Note: the PDK is modified. The flow below ran on IHP SG13G2 with a modified .lib file, in which the cells' delays, pin capacitances and power were randomly rescaled. The results are therefore not those of the original IHP SG13G2. The other PDK files (.lef, .gds, wire RC) are unchanged.

File: config.mk
export PLATFORM = ihp-sg13g2
export DESIGN_NAME = serial_tx_reg
export DESIGN_NICKNAME = d
export VERILOG_FILES = /design/src/rtl/serial_tx_reg.sv
export SDC_FILE = /design/constraint.sdc
export NUM_CORES = 1
export LEC_CHECK = 0
export ABC_AREA = 1
export BUFFER_PORTS_ARGS = -buffer_cell sg13g2_buf_2
export CAP_MARGIN = 0
export CELL_PAD_IN_SITES_DETAIL_PLACEMENT = 1
export CELL_PAD_IN_SITES_GLOBAL_PLACEMENT = 1
export CORE_UTILIZATION = 49
export DETAILED_ROUTE_END_ITERATION = 6
export HOLD_SLACK_MARGIN = 0.06
export LIB_FILES = /design/modified/sg13g2_stdcell_typ_1p20V_25C.lib
export PLACE_DENSITY_LB_ADDON = 0.1
export SKIP_LAST_GASP = 1
export SLEW_MARGIN = 20
export SYNTH_ARGS = -nofsm -noshare
export SYNTH_HDL_FRONTEND = slang
export SYNTH_SLANG_ARGS = --single-unit
File: constraint.sdc
create_clock -name clk -period 2.5 [get_ports clk]
set_input_delay 0 -clock clk [delete_from_list [all_inputs] [get_ports clk]]
set_output_delay 0 -clock clk [all_outputs]
set_load 0.1 [all_outputs]
File: src/rtl/serial_tx_reg.sv
// Parallel-load UART-style transmitter: start bit, WIDTH data bits LSB first,
// optional even parity, stop bit. tx idles high and is always driven from a flop.
module serial_tx_reg #(
    parameter int WIDTH      = 4,
    parameter int BIT_CYCLES = 10417,
    parameter int PARITY_EN  = 0
) (
    input  logic             clk,
    input  logic             clr_n,
    input  logic [WIDTH-1:0] D,
    input  logic             en,
    output logic             tx,
    output logic             busy,
    output logic             done
);

    localparam int CW = (BIT_CYCLES > 1) ? $clog2(BIT_CYCLES) : 1;
    localparam int BW = (WIDTH > 1) ? $clog2(WIDTH) : 1;
    localparam logic [CW-1:0] CYC_LAST = CW'(BIT_CYCLES - 1);
    localparam logic [BW-1:0] BIT_LAST = BW'(WIDTH - 1);

    typedef enum logic [2:0] {
        IDLE,
        START,
        DATA,
        PARITY,
        STOP
    } state_t;

    state_t           state;
    logic [CW-1:0]    cyc_cnt;
    logic [BW-1:0]    bit_cnt;
    logic [WIDTH-1:0] sreg;
    logic             par_bit;
    logic             bit_end;

    function automatic logic even_parity(input logic [WIDTH-1:0] w);
        return ^w;
    endfunction

    assign bit_end = (cyc_cnt == CYC_LAST);

    // The cycle counter only runs outside IDLE so every bit period starts
    // on the edge that changed tx, keeping transitions on k + n*BIT_CYCLES.
    always_ff @(posedge clk or negedge clr_n) begin
        if (!clr_n) begin
            state   <= IDLE;
            tx      <= 1'b1;
            busy    <= 1'b0;
            done    <= 1'b0;
            cyc_cnt <= '0;
            bit_cnt <= '0;
            sreg    <= '0;
            par_bit <= 1'b0;
        end else begin
            done <= 1'b0;

            if (state == IDLE || bit_end) begin
                cyc_cnt <= '0;
            end else begin
                cyc_cnt <= cyc_cnt + CW'(1);
            end

            case (state)
                IDLE: begin
                    tx   <= 1'b1;
                    busy <= 1'b0;
                    if (en) begin
                        sreg    <= D;
                        par_bit <= even_parity(D);
                        state   <= START;
                        tx      <= 1'b0;
                        busy    <= 1'b1;
                    end
                end
                START: begin
                    if (bit_end) begin
                        state   <= DATA;
                        tx      <= sreg[0];
                        sreg    <= sreg >> 1;
                        bit_cnt <= '0;
                    end
                end
                DATA: begin
                    if (bit_end) begin
                        if (bit_cnt == BIT_LAST) begin
                            if (PARITY_EN != 0) begin
                                state <= PARITY;
                                tx    <= par_bit;
                            end else begin
                                state <= STOP;
                                tx    <= 1'b1;
                            end
                        end else begin
                            bit_cnt <= bit_cnt + BW'(1);
                            tx      <= sreg[0];
                            sreg    <= sreg >> 1;
                        end
                    end
                end
                PARITY: begin
                    if (bit_end) begin
                        state <= STOP;
                        tx    <= 1'b1;
                    end
                end
                STOP: begin
                    if (bit_end) begin
                        state <= IDLE;
                        tx    <= 1'b1;
                        busy  <= 1'b0;
                        done  <= 1'b1;
                    end
                end
                default: begin
                    state <= IDLE;
                    tx    <= 1'b1;
                    busy  <= 1'b0;
                end
            endcase
        end
    end

endmodule
File: ihp-sg13g2_excerpts/config.mk
# From ihp-sg13g2/config.mk (excerpt)
# A value set with ?= is a default, which the design's own settings replace.
export DONT_USE_CELLS += \
sg13g2_lgcp_1 \
sg13g2_sighold \
sg13g2_slgcp_1 \
sg13g2_dfrbp_2
export IO_PLACER_V ?= Metal2
export IO_PLACER_H ?= Metal3
export MIN_ROUTING_LAYER    ?= Metal2
export MAX_ROUTING_LAYER    ?= Metal5
File: ihp-sg13g2_excerpts/tech.lef
# From ihp-sg13g2/lef/sg13g2_tech.lef (excerpt)
LAYER Metal1
  TYPE ROUTING ;
  DIRECTION HORIZONTAL ;
  PITCH 0.42 ;
  WIDTH 0.16 ;
END Metal1
LAYER Metal2
  TYPE ROUTING ;
  DIRECTION VERTICAL ;
  PITCH 0.48 ;
  WIDTH 0.20 ;
END Metal2
LAYER Metal3
  TYPE ROUTING ;
  DIRECTION HORIZONTAL ;
  PITCH 0.42 ;
  WIDTH 0.20 ;
END Metal3
LAYER Metal4
  TYPE ROUTING ;
  DIRECTION VERTICAL ;
  PITCH 0.48 ;
  WIDTH 0.20 ;
END Metal4
LAYER Metal5
  TYPE ROUTING ;
  DIRECTION HORIZONTAL ;
  PITCH 0.42 ;
  WIDTH 0.20 ;
END Metal5
# From ihp-sg13g2/lef/sg13g2_stdcell.lef (excerpt)
SITE CoreSite
  CLASS CORE ;
  SIZE 0.48 BY 3.78 ;
END CoreSite
File: ihp-sg13g2_excerpts/setRC.tcl
# From ihp-sg13g2/setRC.tcl (excerpt)
# Resistance in kohm and capacitance in pF, per um of wire. Final timing uses extracted values instead.
set_layer_rc -layer Metal2 -resistance 2.53519E-03 -capacitance 1.69121E-04
set_layer_rc -layer Metal3 -resistance 1.54329E-03 -capacitance 1.82832E-04
set_layer_rc -layer Metal4 -resistance 6.31424E-04 -capacitance 1.66454E-04
set_layer_rc -layer Metal5 -resistance 6.84051E-04 -capacitance 8.57431E-05
set_wire_rc -signal -resistance 2.07259E-03 -capacitance 1.73072E-04
set_wire_rc -clock -resistance 2.48603E-03 -capacitance 1.44812E-04
File: ihp-sg13g2_excerpts/modified/cells.lib
/* Modified .lib (not the original IHP SG13G2 values) */
/* Excerpt of the modified library that the flow read. Cells: for some kinds of gate, the type with
   the most instances after synthesis of the first run. Some cells of the worst setup path after
   layout of the first run are included. Delay tables are given for some arcs of that path, cut to
   the rows and columns near its slews and loads. The other tables are samples, cut to their first
   index points. Everything else is left out. */
/* /design/modified/sg13g2_stdcell_typ_1p20V_25C.lib (modified) */
library (sg13g2_stdcell_typ_1p20V_25C) {
  delay_model : table_lookup;
  capacitive_load_unit (1,pf);
  leakage_power_unit : "1pW";
  time_unit : "1ns";
  voltage_unit : "1V";
  nom_voltage : 1.2;
  power_lut_template (POWER_7x7ds1) {
    variable_1 : input_transition_time;
    variable_2 : total_output_net_capacitance;
  }
  lu_table_template (TIMING_DELAY_7x7ds1) {
    variable_1 : input_net_transition;
    variable_2 : total_output_net_capacitance;
  }
  power_lut_template (passive_POWER_7x1ds1) {
    variable_1 : input_transition_time;
  }
  cell (sg13g2_a21oi_1) {
    area : 9.072;
    cell_leakage_power : 67.5414;
    pin (Y) {
      direction : "output";
      function : "!((A1*A2)+B1)";
      max_capacitance : 0.3;
      timing () {
        related_pin : "A1";
        timing_sense : negative_unate;
        timing_type : combinational;
        cell_rise (TIMING_DELAY_7x7ds1) {
          index_1 ("0.0186, 0.0966");
          index_2 ("0.001, 0.0234");
          values ( \
            "0.0511321, 0.194786", \
            "0.0791861, 0.230167" \
          );
        }
      }
    }
    pin (A1) {
      direction : "input";
      capacitance : 0.00421949;
    }
    pin (A2) {
      direction : "input";
      capacitance : 0.00426929;
    }
    pin (B1) {
      direction : "input";
      capacitance : 0.00402961;
    }
  }
  cell (sg13g2_and2_1) {
    area : 9.072;
    cell_leakage_power : 67.4289;
    pin (X) {
      direction : "output";
      function : "(A*B)";
      max_capacitance : 0.3;
      timing () {
        related_pin : "A";
        timing_sense : positive_unate;
        timing_type : combinational;
        cell_rise (TIMING_DELAY_7x7ds1) {
          index_1 ("0.0186, 0.0966, 0.174");
          index_2 ("0.001, 0.0234");
          values ( \
            "0.0649715, 0.13238", \
            "0.0965175, 0.16488", \
            "0.117219, 0.186391" \
          );
        }
      }
    }
    pin (A) {
      direction : "input";
      capacitance : 0.00305107;
    }
    pin (B) {
      direction : "input";
      capacitance : 0.00304334;
    }
  }
  cell (sg13g2_buf_1) {
    area : 7.2576;
    cell_leakage_power : 78.3251;
    pin (X) {
      direction : "output";
      function : "A";
      max_capacitance : 0.3;
      timing () {
        related_pin : "A";
        timing_sense : positive_unate;
        timing_type : combinational;
        cell_rise (TIMING_DELAY_7x7ds1) {
          index_1 ("0.0186, 0.0966");
          index_2 ("0.001, 0.0234");
          values ( \
            "0.0377727, 0.0876394", \
            "0.0630605, 0.113413" \
          );
        }
      }
    }
    pin (A) {
      direction : "input";
      capacitance : 0.00237656;
    }
  }
  cell (sg13g2_dfrbpq_1) {
    area : 48.9888;
    cell_leakage_power : 250.153;
    pin (Q) {
      direction : "output";
      function : "IQ";
      max_capacitance : 0.3;
      timing () {
        related_pin : "CLK";
        timing_sense : non_unate;
        timing_type : rising_edge;
        cell_rise (TIMING_DELAY_7x7ds1) {
          index_1 ("0.0186, 0.0966");
          index_2 ("0.001, 0.0234");
          values ( \
            "0.129739, 0.183891", \
            "0.160923, 0.215553" \
          );
        }
      }
    }
    pin (CLK) {
      direction : "input";
      capacitance : 0.00329592;
      internal_power () {
        rise_power (passive_POWER_7x1ds1) {
          index_1 ("0.0186, 0.0966, 0.174");
          values ( \
            "0.0118201, 0.0114067, 0.011435" \
          );
        }
      }
    }
    pin (D) {
      direction : "input";
      capacitance : 0.00168935;
    }
    pin (RESET_B) {
      direction : "input";
      capacitance : 0.00605313;
    }
    ff (IQ,IQN) {
      clear : "RESET_B'";
      clocked_on : "CLK";
      next_state : "D";
    }
  }
  cell (sg13g2_inv_1) {
    area : 5.4432;
    cell_leakage_power : 37.8019;
    pin (Y) {
      direction : "output";
      function : "!(A)";
      max_capacitance : 0.3;
      timing () {
        related_pin : "A";
        timing_sense : negative_unate;
        timing_type : combinational;
        cell_rise (TIMING_DELAY_7x7ds1) {
          index_1 ("0.0186, 0.0966");
          index_2 ("0.001, 0.0234, 0.039");
          values ( \
            "0.0191252, 0.0789541, 0.119167", \
            "0.0370451, 0.118462, 0.160278" \
          );
        }
      }
      internal_power () {
        related_pin : "A";
        rise_power (POWER_7x7ds1) {
          index_1 ("0.0186, 0.0966");
          index_2 ("0.001, 0.0234, 0.039");
          values ( \
            "0.00159429, 0.00205016, 0.00204389", \
            "0.00159382, 0.00179639, 0.00187689" \
          );
        }
      }
    }
    pin (A) {
      direction : "input";
      capacitance : 0.00361299;
    }
  }
  cell (sg13g2_nand2_1) {
    area : 7.2576;
    cell_leakage_power : 60.9342;
    pin (Y) {
      direction : "output";
      function : "!(A*B)";
      max_capacitance : 0.3;
    }
    pin (A) {
      direction : "input";
      capacitance : 0.00343426;
    }
    pin (B) {
      direction : "input";
      capacitance : 0.00354396;
    }
  }
  cell (sg13g2_nand3_1) {
    area : 9.072;
    pin (Y) {
      direction : "output";
      function : "!(A*B*C)";
      max_capacitance : 0.3;
      timing () {
        related_pin : "A";
        timing_sense : negative_unate;
        timing_type : combinational;
        cell_fall (TIMING_DELAY_7x7ds1) {
          index_1 ("0.0966, 0.174, 0.3294");
          index_2 ("0.001, 0.0234");
          values ( \
            "0.0701148, 0.219252", \
            "0.0864895, 0.254852", \
            "0.109227, 0.314319" \
          );
        }
      }
    }
    pin (A) {
      direction : "input";
      capacitance : 0.00342693;
    }
    pin (B) {
      direction : "input";
      capacitance : 0.00358129;
    }
    pin (C) {
      direction : "input";
      capacitance : 0.00354521;
    }
  }
  cell (sg13g2_nor2_1) {
    area : 7.2576;
    cell_leakage_power : 43.1202;
    pin (Y) {
      direction : "output";
      function : "!(A+B)";
      max_capacitance : 0.3;
      internal_power () {
        related_pin : "B";
        rise_power (POWER_7x7ds1) {
          index_1 ("0.0186, 0.0966, 0.174");
          index_2 ("0.001, 0.0234, 0.039");
          values ( \
            "0.00229732, 0.00272701, 0.00272959", \
            "0.00221153, 0.00246651, 0.00250304", \
            "0.00237001, 0.00244376, 0.00246334" \
          );
        }
      }
    }
    pin (A) {
      direction : "input";
      capacitance : 0.00374004;
    }
    pin (B) {
      direction : "input";
      capacitance : 0.00359044;
    }
  }
  cell (sg13g2_nor3_1) {
    area : 9.072;
    pin (Y) {
      direction : "output";
      function : "!(A+B+C)";
      max_capacitance : 0.3;
      timing () {
        related_pin : "B";
        timing_sense : negative_unate;
        timing_type : combinational;
        cell_rise (TIMING_DELAY_7x7ds1) {
          index_1 ("0.0186, 0.0966");
          index_2 ("0.001, 0.0234");
          values ( \
            "0.0542099, 0.205325", \
            "0.073327, 0.227159" \
          );
        }
      }
    }
    pin (A) {
      direction : "input";
      capacitance : 0.00370351;
    }
    pin (B) {
      direction : "input";
      capacitance : 0.00371738;
    }
    pin (C) {
      direction : "input";
      capacitance : 0.00356547;
    }
  }
  cell (sg13g2_nor3_2) {
    area : 16.3296;
    pin (Y) {
      direction : "output";
      function : "!(A+B+C)";
      max_capacitance : 0.6;
      timing () {
        related_pin : "C";
        timing_sense : negative_unate;
        timing_type : combinational;
        cell_rise (TIMING_DELAY_7x7ds1) {
          index_1 ("0.0186, 0.0966, 0.174, 0.3294");
          index_2 ("0.001, 0.0468");
          values ( \
            "0.0351864, 0.19268", \
            "0.0528408, 0.214958", \
            "0.0636812, 0.23822", \
            "0.0785749, 0.283334" \
          );
        }
      }
    }
    pin (A) {
      direction : "input";
      capacitance : 0.00708442;
    }
    pin (B) {
      direction : "input";
      capacitance : 0.00707471;
    }
    pin (C) {
      direction : "input";
      capacitance : 0.00685338;
    }
  }
  cell (sg13g2_o21ai_1) {
    area : 9.072;
    cell_leakage_power : 72.1848;
    pin (Y) {
      direction : "output";
      function : "!((A1+A2)*B1)";
      max_capacitance : 0.3;
      timing () {
        related_pin : "A1";
        timing_sense : negative_unate;
        timing_type : combinational;
        cell_rise (TIMING_DELAY_7x7ds1) {
          index_1 ("0.0186, 0.0966, 0.174");
          index_2 ("0.001, 0.0234, 0.039");
          values ( \
            "0.0748625, 0.250462, 0.370702", \
            "0.10679, 0.286756, 0.407313", \
            "0.12755, 0.317817, 0.438815" \
          );
        }
      }
    }
    pin (A1) {
      direction : "input";
      capacitance : 0.00340527;
    }
    pin (A2) {
      direction : "input";
      capacitance : 0.00337401;
    }
    pin (B1) {
      direction : "input";
      capacitance : 0.00324173;
    }
  }
}
The following results are with the modified .lib, not the original.
# Word level (Yosys, flattened, before mapping)
# Index checks and enable logic that the tools add are counted.
op_classes:
  n_eq_ne: 14
  n_addsub: 2
  n_mux: 28
  n_bitwise: 1
  reduce_logical: 11
op_table:
  columns: ["cell", "n"]
  rows:
  - ["$mux 3", 6]
  - ["$mux 4", 4]
  - ["$pmux 3 s5", 1]
  - ["$add 14x1->14 const B", 1]
  - ["$eq 14x14->1 const B", 1]
  - ["$mux 14", 1]
  - ["$ne 2x2->1 const B", 7]
  - ["$pmux 4 s3", 1]
  - ["$mux 1", 9]
  - ["$eq 3x2->1 const B", 2]
  - ["$mux 2", 3]
  - ["$reduce_and 6->1", 1]
  - ["$reduce_and 5->1", 1]
  - ["$pmux 1 s4", 1]
  - ["$pmux 2 s2", 1]
  - ["$reduce_and 4->1", 1]
  - ["$eq 3x1->1 const B", 1]
  - ["$eq 3x3->1 const B", 1]
  - ["$logic_not 3->1", 1]
  - ["$pmux 1 s3", 1]
  - ["$reduce_and 3->1", 1]
  - ["$reduce_bool 3->1", 1]
  - ["$reduce_or 3->1", 1]
  - ["$add 2x1->2 const B", 1]
  - ["7 further kinds", 7]
word_totals:
  regBits: 26
  inputBits: 7
  output_inout_bits: 3
  word_cells: 63

# Longest topological paths before layout
# Gate-level depths: netlist of the first run.
logic_depth:
  depth_word: 4
  ltp_mapped: 12
  mapped_depth_nobuf: 12

# Worst setup path before layout of the first run
# No wires, ideal clock.
synth_path:
  path_type: "reg-to-reg"
  startpoint: "reg cyc_cnt[0]"
  endpoint: "reg cyc_cnt[13]"
  synth_period_minus_slack_ns: 1.046
  n_path_buf: 0
  setup_time_ns: 0.104
  t_required_ns: 2.396
  stages_incl_launch_ff: 9
  setup_slack_ns: 1.454
  t_arrival_ns: 0.942
  cell_sequence: "dfrbpq_1 -> nand2_2 -> nor3_2 -> nand3_1 -> nor3_2 -> nand3_1 -> nor3_2 -> nor2b_1 -> nor3_1"
synth_between:
  elab_chain_cells: 3
  word_cells_on_any_way: 4
  classes_between: "add/sub (1); eq/ne (1); mux (1); reduce/logical (1)"
synth_rtl:
  columns: ["element", "line_no", "source"]
  rows:
  - ["start: declaration", "31", "logic [CW-1:0] cyc_cnt;"]
  - ["start signal: assignment", "61", "cyc_cnt <= cyc_cnt + CW'(1);"]
  - ["branches (longest 2 deep; another with $add 14x1->14)", null, null]
  - ["$mux 14 *", "58", "if (state == IDLE || bit_end) begin"]
# Every way passes the cells marked *.
# A chain may end at the register's enable or synchronous reset.

# Worst setup path in the final report of the first run
# Ends and elaborated chain as after synthesis.

# Use of the excerpt's cells after synthesis of the first run
synth_cell_usage:
  columns: ["cell_type", "n", "total_area_um2"]
  rows:
  - ["nor2_1", 36, 261.3]
  - ["inv_1", 31, 168.7]
  - ["dfrbpq_1", 26, 1273.7]
  - ["nor3_1", 16, 145.2]
  - ["a21oi_1", 14, 127.0]
  - ["nand2_1", 6, 43.5]
  - ["nor3_2", 3, 49.0]
  - ["o21ai_1", 3, 27.2]
  - ["nand3_1", 2, 18.1]
  - ["and2_1", 1, 9.1]
  - ["buf_1", 1, 7.3]
  - ["types not in the excerpt (7)", 19, 186.9]
  - ["total", 158, 2317.0]

# Slew, load and delay along the final worst setup path of the first run
# Extracted parasitics: loads include the wires, and delays are computed at the effective capacitance, not at the whole load.
layout_launch:
  path_type: "reg-to-reg"
  launch_clock_arrival_ns: 0.1540
layout_arcs:
  columns: ["cell_type", "arc", "edge_in_out", "wire_delay_in_ns", "in_slew_ns", "fanout", "load_cap_pF", "arc_delay_ns"]
  rows:
  - ["dfrbpq_1", "CLK to Q", "rise to rise", 0.0000, 0.0590, 3, 0.0177, 0.1864]
  - ["nand2_2", "A to Y", "rise to fall", 0.0001, 0.0662, 3, 0.0173, 0.0814]
  - ["nor3_2", "C to Y", "fall to rise", 0.0002, 0.0686, 4, 0.0178, 0.1055]
  - ["nand3_1", "A to Y", "rise to fall", 0.0001, 0.1110, 3, 0.0190, 0.1954]
  - ["nor3_2", "C to Y", "fall to rise", 0.0003, 0.1844, 4, 0.0191, 0.1345]
  - ["nand3_1", "A to Y", "rise to fall", 0.0001, 0.1270, 4, 0.0221, 0.2239]
  - ["nor3_2", "C to Y", "fall to rise", 0.0002, 0.2125, 2, 0.0113, 0.1081]
  - ["nor2b_1", "A to Y", "rise to fall", 0.0001, 0.0972, 1, 0.0062, 0.0463]
  - ["nor3_1", "B to Y", "fall to rise", 0.0001, 0.0302, 1, 0.0022, 0.0653]
layout_capture:
  t_arrival_ns: 1.3020
  t_required_ns: 2.5616
  setup_slack_ns: 1.2596

The following results are with the modified .lib, not the original.
==> impl_metrics.toml, run 1 <==
[clock_network]
cts_buffers = 5
cts_tree = "done"
clk_root_buffer_cell = "buf_2"
cts.sinks = 26
cts_htree_levels = 2
cts_max_path_buffers = 2
clk_transition_reported_paths_ns = 0.07
clk-insertion-delay-late_ns = 0.16
post_cts_resize_count = 0

[setup_path]
path_cells = "nand2_2 -> nor3_2 -> nand3_1 -> nor3_2 -> nand3_1 -> nor3_2 -> nor2b_1 -> nor3_1"
worst_path_maximum_fanout = 4
required_ns = 2.56
crit_arrival_ns = 1.30
end_kind = "register"
critical_path.startpoint_type = "register"
cp_slowest_cell = "nand3_1"
timing_worst_setup_path_type = "reg2reg"
critical-path-top-cell-by-count = "nor3_2"
max_stage_delay_ns = 0.22

[grt]
grt_pass1_wl_mm = 6.27
global_route.overflow_total = 0
number_of_global_route_vias_before_repair = 1117
grt_usage = 0.0520
grt_start_max_net_pins = 9
antenna_found_initial = 0

[pwr]
p_leak_nw = 56.4
p_sw_mw = 0.124
share_of_total_power_consumed_by_net_switching = 0.158
ir_worst_vdd_mv = 2.36
power_density_nw_per_um2 = 309
fin_total_pwr_mw = 0.782
internal_power_mw = 0.659
seqPwrFrac = 0.770
power.clock.fraction = 0.183
power.combinational.fraction = 0.048

[sta]
final_hold_viol_count = 0
rsz_0062_raised_after_global_routing = "no"
timing.slew.headroom = 0.909
finalCritPeriodShare = 0.496
period_minus_slack_ns = 1.24
final.setup.tns_ns = 0
drv_fanout = 0
worst_clock_skew_ns = 0.00491
maximum_operating_frequency_mhz = 806
worst_margin_pin_slew_ns = 0.228
drv_slew = 0
setup-violations-final = 0

[die]
dieWidth_um = 104
io-pin-count = 10
dieHeight_um = 104
tap-cell-count = 0
initial_utilization = 0.529
core-area_sq_um = 4380
num_rows = 17
floorplan.die_area_sq_um = 10800

[logic_synthesis]
synth_top_cell_by_area = "dfrbpq_1"
netlist_area_sq_um = 2320
synthXorXnorAreaFrac = 0
synth.mux.area_fraction = 0
syn-instance-count = 158
synthSimpleGateAreaFrac = 0.302
synth.area.top_cells = "dfrbpq_1 (55%), nor2_1 (11%), inv_1 (7.3%)"
synth.most_common_cell = "nor2_1"
area_fraction_in_compound_gates_after_synthesis = 0.0720
synth_top_area_frac = 0.550
synthFlopType = "dfrbpq_1"
post_synthesis_register_bit_count = 26
yosysSeqAreaShare = 0.550
synth.distinct_cells = 18
main_combinational_cell_family_by_area_after_synthesis = "simple AND/OR/NAND/NOR gates"
ys_warn_count = 1
mappedNetlistNets = 165
yosys-top-cells-count = "nor2_1 (36), inv_1 (31), dfrbpq_1 (26), nor3_1 (16), a21oi_1 (14)"
avgSynthCellArea_sq_um = 14.7

[final_layout]
num-nets-final = 188
antenna_cells = 0
drive_gt1_frac = 0.105
post-route-cell-area_sq_um = 2530
layout_overhead_on_the_synthesized_area_pct = 9.32

[detailed_routing]
drt_wl_total_mm = 3.62
drc = 0
detailedRoute.firstIterationViolations = 37
routed_via_density = 5.87
route.antenna.remaining_nets = 0
detailedRoute.firstPassIterationCount = 4
routed-via-count = 1063
drt-wirelength-per-cell_um = 20.0

[place]
routabilityCongestion = 0.461
dpl-instance-area_sq_um = 2430
portbufs = 9
dp_hpwl_mm = 2.83

[flow_run]
max-cap-violations = 0

[run_status]
status = "finished clean"

[hold_path]
worst_hold_path_type = "in2reg"
## layout make-up
| cell class | count | area, sq um |
|---|---|---|
| multi-input combinational | 100 | 867 |
| timing repair buffer | 17 | 167 |
| inverter | 31 | 169 |
| clock inverter | 2 | 10.9 |
| clock buffer | 5 | 45.4 |
| sequential | 26 | 1270 |
| fill | 313 | 1850 |
## state kept, by name, summed over array words and instances, names as in the netlist
register / count
sreg: 4
done: 1
busy: 1
tx: 1
bit_cnt: 2
state: 3
cyc_cnt: 14
## routing by layer
metal | wire (um) | vias to the layer above | track usage
Metal5 | 0 | - | 0
Metal4 | 14 | 0 | 0
Metal3 | 1600 | 6 | 0.0835
Metal2 | 2010 | 493 | 0.131
Metal1 | - | 564 | -
## cell usage in the layout, fill, tap and decap left out, types with 5 or more instances in the layout
| cell | synthesis | routed |
|---|---|---|
| nand2b_1 | 5 | 5 |
| inv_1 | 31 | 33 |
| nand2_1 | 6 | 6 |
| nor2_1 | 36 | 36 |
| a21oi_1 | 14 | 14 |
| buf_1 | 1 | 5 |
| buf_2 | 0 | 14 |
| nor2b_1 | 7 | 7 |
| dfrbpq_1 | 26 | 26 |
| nor3_1 | 16 | 16 |
## path summary, 6_finish.rpt
check	startpoint	to	slack, ns	depth (start not counted)
worst min-delay path	D[1]	sreg[1]$_DFFE_PN0P_	0.07	3
worst min register to register	cyc_cnt[0]$_DFF_PN0_	cyc_cnt[0]$_DFF_PN0_	0.24	1
max in group asynchronous	clr_n	cyc_cnt[0]$_DFF_PN0_	1.78	4
worst max-delay path	cyc_cnt[0]$_DFF_PN0_	cyc_cnt[13]$_DFF_PN0_	1.26	8
worst max register to register	cyc_cnt[0]$_DFF_PN0_	cyc_cnt[13]$_DFF_PN0_	1.26	8
min in group asynchronous	clr_n	sreg[2]$_DFFE_PN0P_	0.28	2
## cells by family after synthesis
kind of cell	after synthesis
simple gates	82
compound gates	18
flops	26
buf+inv	32
## stage by stage
stage	cells	util	setup slack, ns	hold WS [ns]
final	181	0.578	1.26	0.0661
after global routing	181	0.578	1.14	0.0678
after CTS	181	0.578	1.25	0.0693
after detailed placement	171	0.554	1.26	0.166
after global placement	171	0.554	1.31	0.161
after floorplan	158	-	1.45	0.0805
## worst max-delay path: cells and delay by family (launching register included)
| family | cells | cell delay (ns) |
|---|---|---|
| flip-flops | 1 | 0.19 |
| AND/OR/NAND/NOR | 8 | 0.97 |
## what timing repair did
item | in CTS | in global routing
hold endpoints to repair | 5 | 0
hold buffers | 3 | 0
setup buffers | 0 | 0
## power by group through the flow
stage	Sequential, mW	Clock (mW)	Combinational (mW)
6_report	0.602	0.143	0.0373
5_1_grt	0.601	0.161	0.0412
4_1_cts	0.602	0.144	0.0376
3_5_place_dp	0.612	0	0.0343
3_3_place_gp	0.612	0	0.0329
2_1_floorplan	0.614	0	0.0168
No activity file was read; power rests on OpenSTA's default activity.
==> run 2, diff against run 1 <==
CORE_UTILIZATION = 46   (was 49)
clock period = 1.25 ns   (was 2.5 ns; I/O delays follow)
The following results are with the modified .lib, not the original.
==> impl_metrics.toml, run 2 (same netlist as run 1, synthesis figures left out) <==
[sta]
final_hold_viol_count = 0
setup-violations-final = 0
maximum_operating_frequency_mhz = 886
drv_fanout = 0
finalCritPeriodShare = 0.903
worst_clock_skew_ns = 0.00238
rsz_0062_raised_after_global_routing = "no"
period_minus_slack_ns = 1.13
worst_margin_pin_slew_ns = 0.232
final.setup.tns_ns = 0
drv_slew = 0
timing.slew.headroom = 0.907

[detailed_routing]
route.antenna.remaining_nets = 0
routed-via-count = 1077
routed_via_density = 5.61
drc = 0
wl_metal2_mm = 2.11
detailroute.wirelength.metal3_mm = 1.62
drt_wl_total_mm = 3.79
drt-wirelength-per-cell_um = 19.8
detailedRoute.firstPassIterationCount = 4
routed-wl-metal4_um = 62
top_layer = "Metal4"
detailedRoute.firstIterationViolations = 49

[grt]
antenna_found_initial = 0
grt_pass1_wl_mm = 6.36
number_of_global_route_vias_before_repair = 1144
global_route.overflow_total = 0
grt_start_max_net_pins = 9
grt_usage = 0.0509

[run_status]
status = "finished clean"

[final_layout]
largest_register_ffs = 14
top_registers = "cyc_cnt (14), sreg (4), state (3)"
mostFrequentLayoutCell = "nor2_1"
final_cell_mix = "nor2_1 (35), inv_1 (33), dfrbpq_1 (26), nor3_1 (16), a21oi_1 (14)"
largest_register = "cyc_cnt"
total_area_of_multi_input_combinational_cells_sq_um = 871
seqCellArea_sq_um = 1270
final_cell_count_no_fill = 192
final.fill_count = 347
antenna_cells = 0
drive_gt1_frac = 0.130
num-nets-final = 199
layout_overhead_on_the_synthesized_area_pct = 14.6

[pwr]
power.combinational.fraction = 0.045
share_of_total_power_consumed_by_net_switching = 0.153
p_leak_nw = 66.4
fin_total_pwr_mw = 1.65
seqPwrFrac = 0.735
power_density_nw_per_um2 = 621
internal_power_mw = 1.40
p_sw_mw = 0.252
power.clock.fraction = 0.220
ir_worst_vdd_mv = 5.26

[clock_network]
cts.sinks = 26
cts_htree_levels = 2
clk_root_buffer_cell = "buf_4"
clk-insertion-delay-late_ns = 0.15
cts_buffers = 5
cts_tree = "done"
clk_transition_reported_paths_ns = 0.04
cts_max_path_buffers = 2

[setup_path]
cp_slowest_cell = "dfrbpq_1"
end_kind = "register"
max_stage_delay_ns = 0.18
crit_arrival_ns = 1.17
crit_family = "simple AND/OR/NAND/NOR gates"
critical_path.startpoint_type = "register"
worst_path_maximum_fanout = 4
timing_worst_setup_path_type = "reg2reg"
required_ns = 1.29
critical-path-top-cell-by-count = "nor3_2"
worstPathBufferInverterCount = 2
path_cells = "nand2_2 -> nor3_2 -> nand3_1 -> buf_2 -> nor3_2 -> nand3_1 -> buf_4 -> nor3_2 -> nor2b_1 -> nor3_1"

[die]
dieWidth_um = 106
floorplan.die_area_sq_um = 11200
core-area_sq_um = 4800
dieHeight_um = 106
initial_utilization = 0.483
io-pin-count = 10
num_rows = 18
tap-cell-count = 0

[place]
portbufs = 9
routabilityCongestion = 0.465
dp_hpwl_mm = 2.82
placed_cells = 173

[hold_path]
worst_hold_path_type = "in2reg"

[flow_run]
max-cap-violations = 0
[run 2: cell types whose count changed in the layout (fill, tap and decap cells not counted)]
cell / change
buf_8: +1
nor2_2: +1
dlygate4sd3_1: -2
buf_1: +8
buf_4: +6
nor2_1: -1
buf_2: -2
[run 2: worst reg2reg max path, stage delays in order, from the launching register on]
cell and delay [ns]:
dfrbpq_1 0.18, nand2_2 0.09, nor3_2 0.10, nand3_1 0.09, buf_2 0.08, nor3_2 0.09, nand3_1 0.12, buf_4 0.08
nor3_2 0.08, nor2b_1 0.05, nor3_1 0.08
[run 2: layout make-up]
cell class,instances,area share
flip-flops and latches,26,0.480
multi-input cells,100,0.328
repair buffers,28,0.0971
inverters,31,0.0636
clock buffers,5,0.0273
clock inverters,2,0.00410
[run 2: power by group through the flow]
stage	Clock, mW	Sequential [mW]	Combinational (mW)
after detailed placement	0	1.22	0.0692
after CTS	0.377	1.21	0.0714
after floorplan	0	1.23	0.0335
final	0.362	1.21	0.0745
after global placement	0	1.22	0.0663
after global routing	0.403	1.21	0.0838
[run 2: per-stage QoR]
step	utilization	setup WS, ns	hold WS, ns	area (sq um)
CTS	0.536	0.0706	0.0626	2570
detailed placement	0.512	0.00780	0.186	2460
global placement	0.512	0.115	0.175	2460
global route	0.553	0.00807	0.0700	2650
finish	0.553	0.121	0.0666	2650
floorplan	-	0.204	0.0805	2320
[run 2: path summary, 6_finish.rpt]
check                                     startpoint                     to  slack (ns)  cells past startpoint
worst max register to register  cyc_cnt[0]$_DFF_PN0_  cyc_cnt[13]$_DFF_PN0_        0.12                     10
worst max-delay path            cyc_cnt[0]$_DFF_PN0_  cyc_cnt[13]$_DFF_PN0_        0.12                     10
worst min-delay path                            D[1]    sreg[1]$_DFFE_PN0P_        0.07                      3
worst min register to register  cyc_cnt[0]$_DFF_PN0_   cyc_cnt[0]$_DFF_PN0_        0.24                      1
max in group asynchronous                      clr_n   cyc_cnt[2]$_DFF_PN0_        0.58                      4
min in group asynchronous                      clr_n    sreg[2]$_DFFE_PN0P_        0.31                      2
[run 2: per-layer routing]
layer,track usage,vias to the layer above
Metal5,0,-
Metal4,0,0
Metal1,-,587
Metal2,0.131,480
Metal3,0.0791,10
[run 2: what timing repair did]
action / in CTS / in global routing
setup endpoints to repair: 1 / 5
setup buffers: 1 / 10
pin swaps: 1 / 3
endpoints found under the hold margin: 4 / 0
gates resized for setup: 0 / 1
hold buffers: 1 / 0
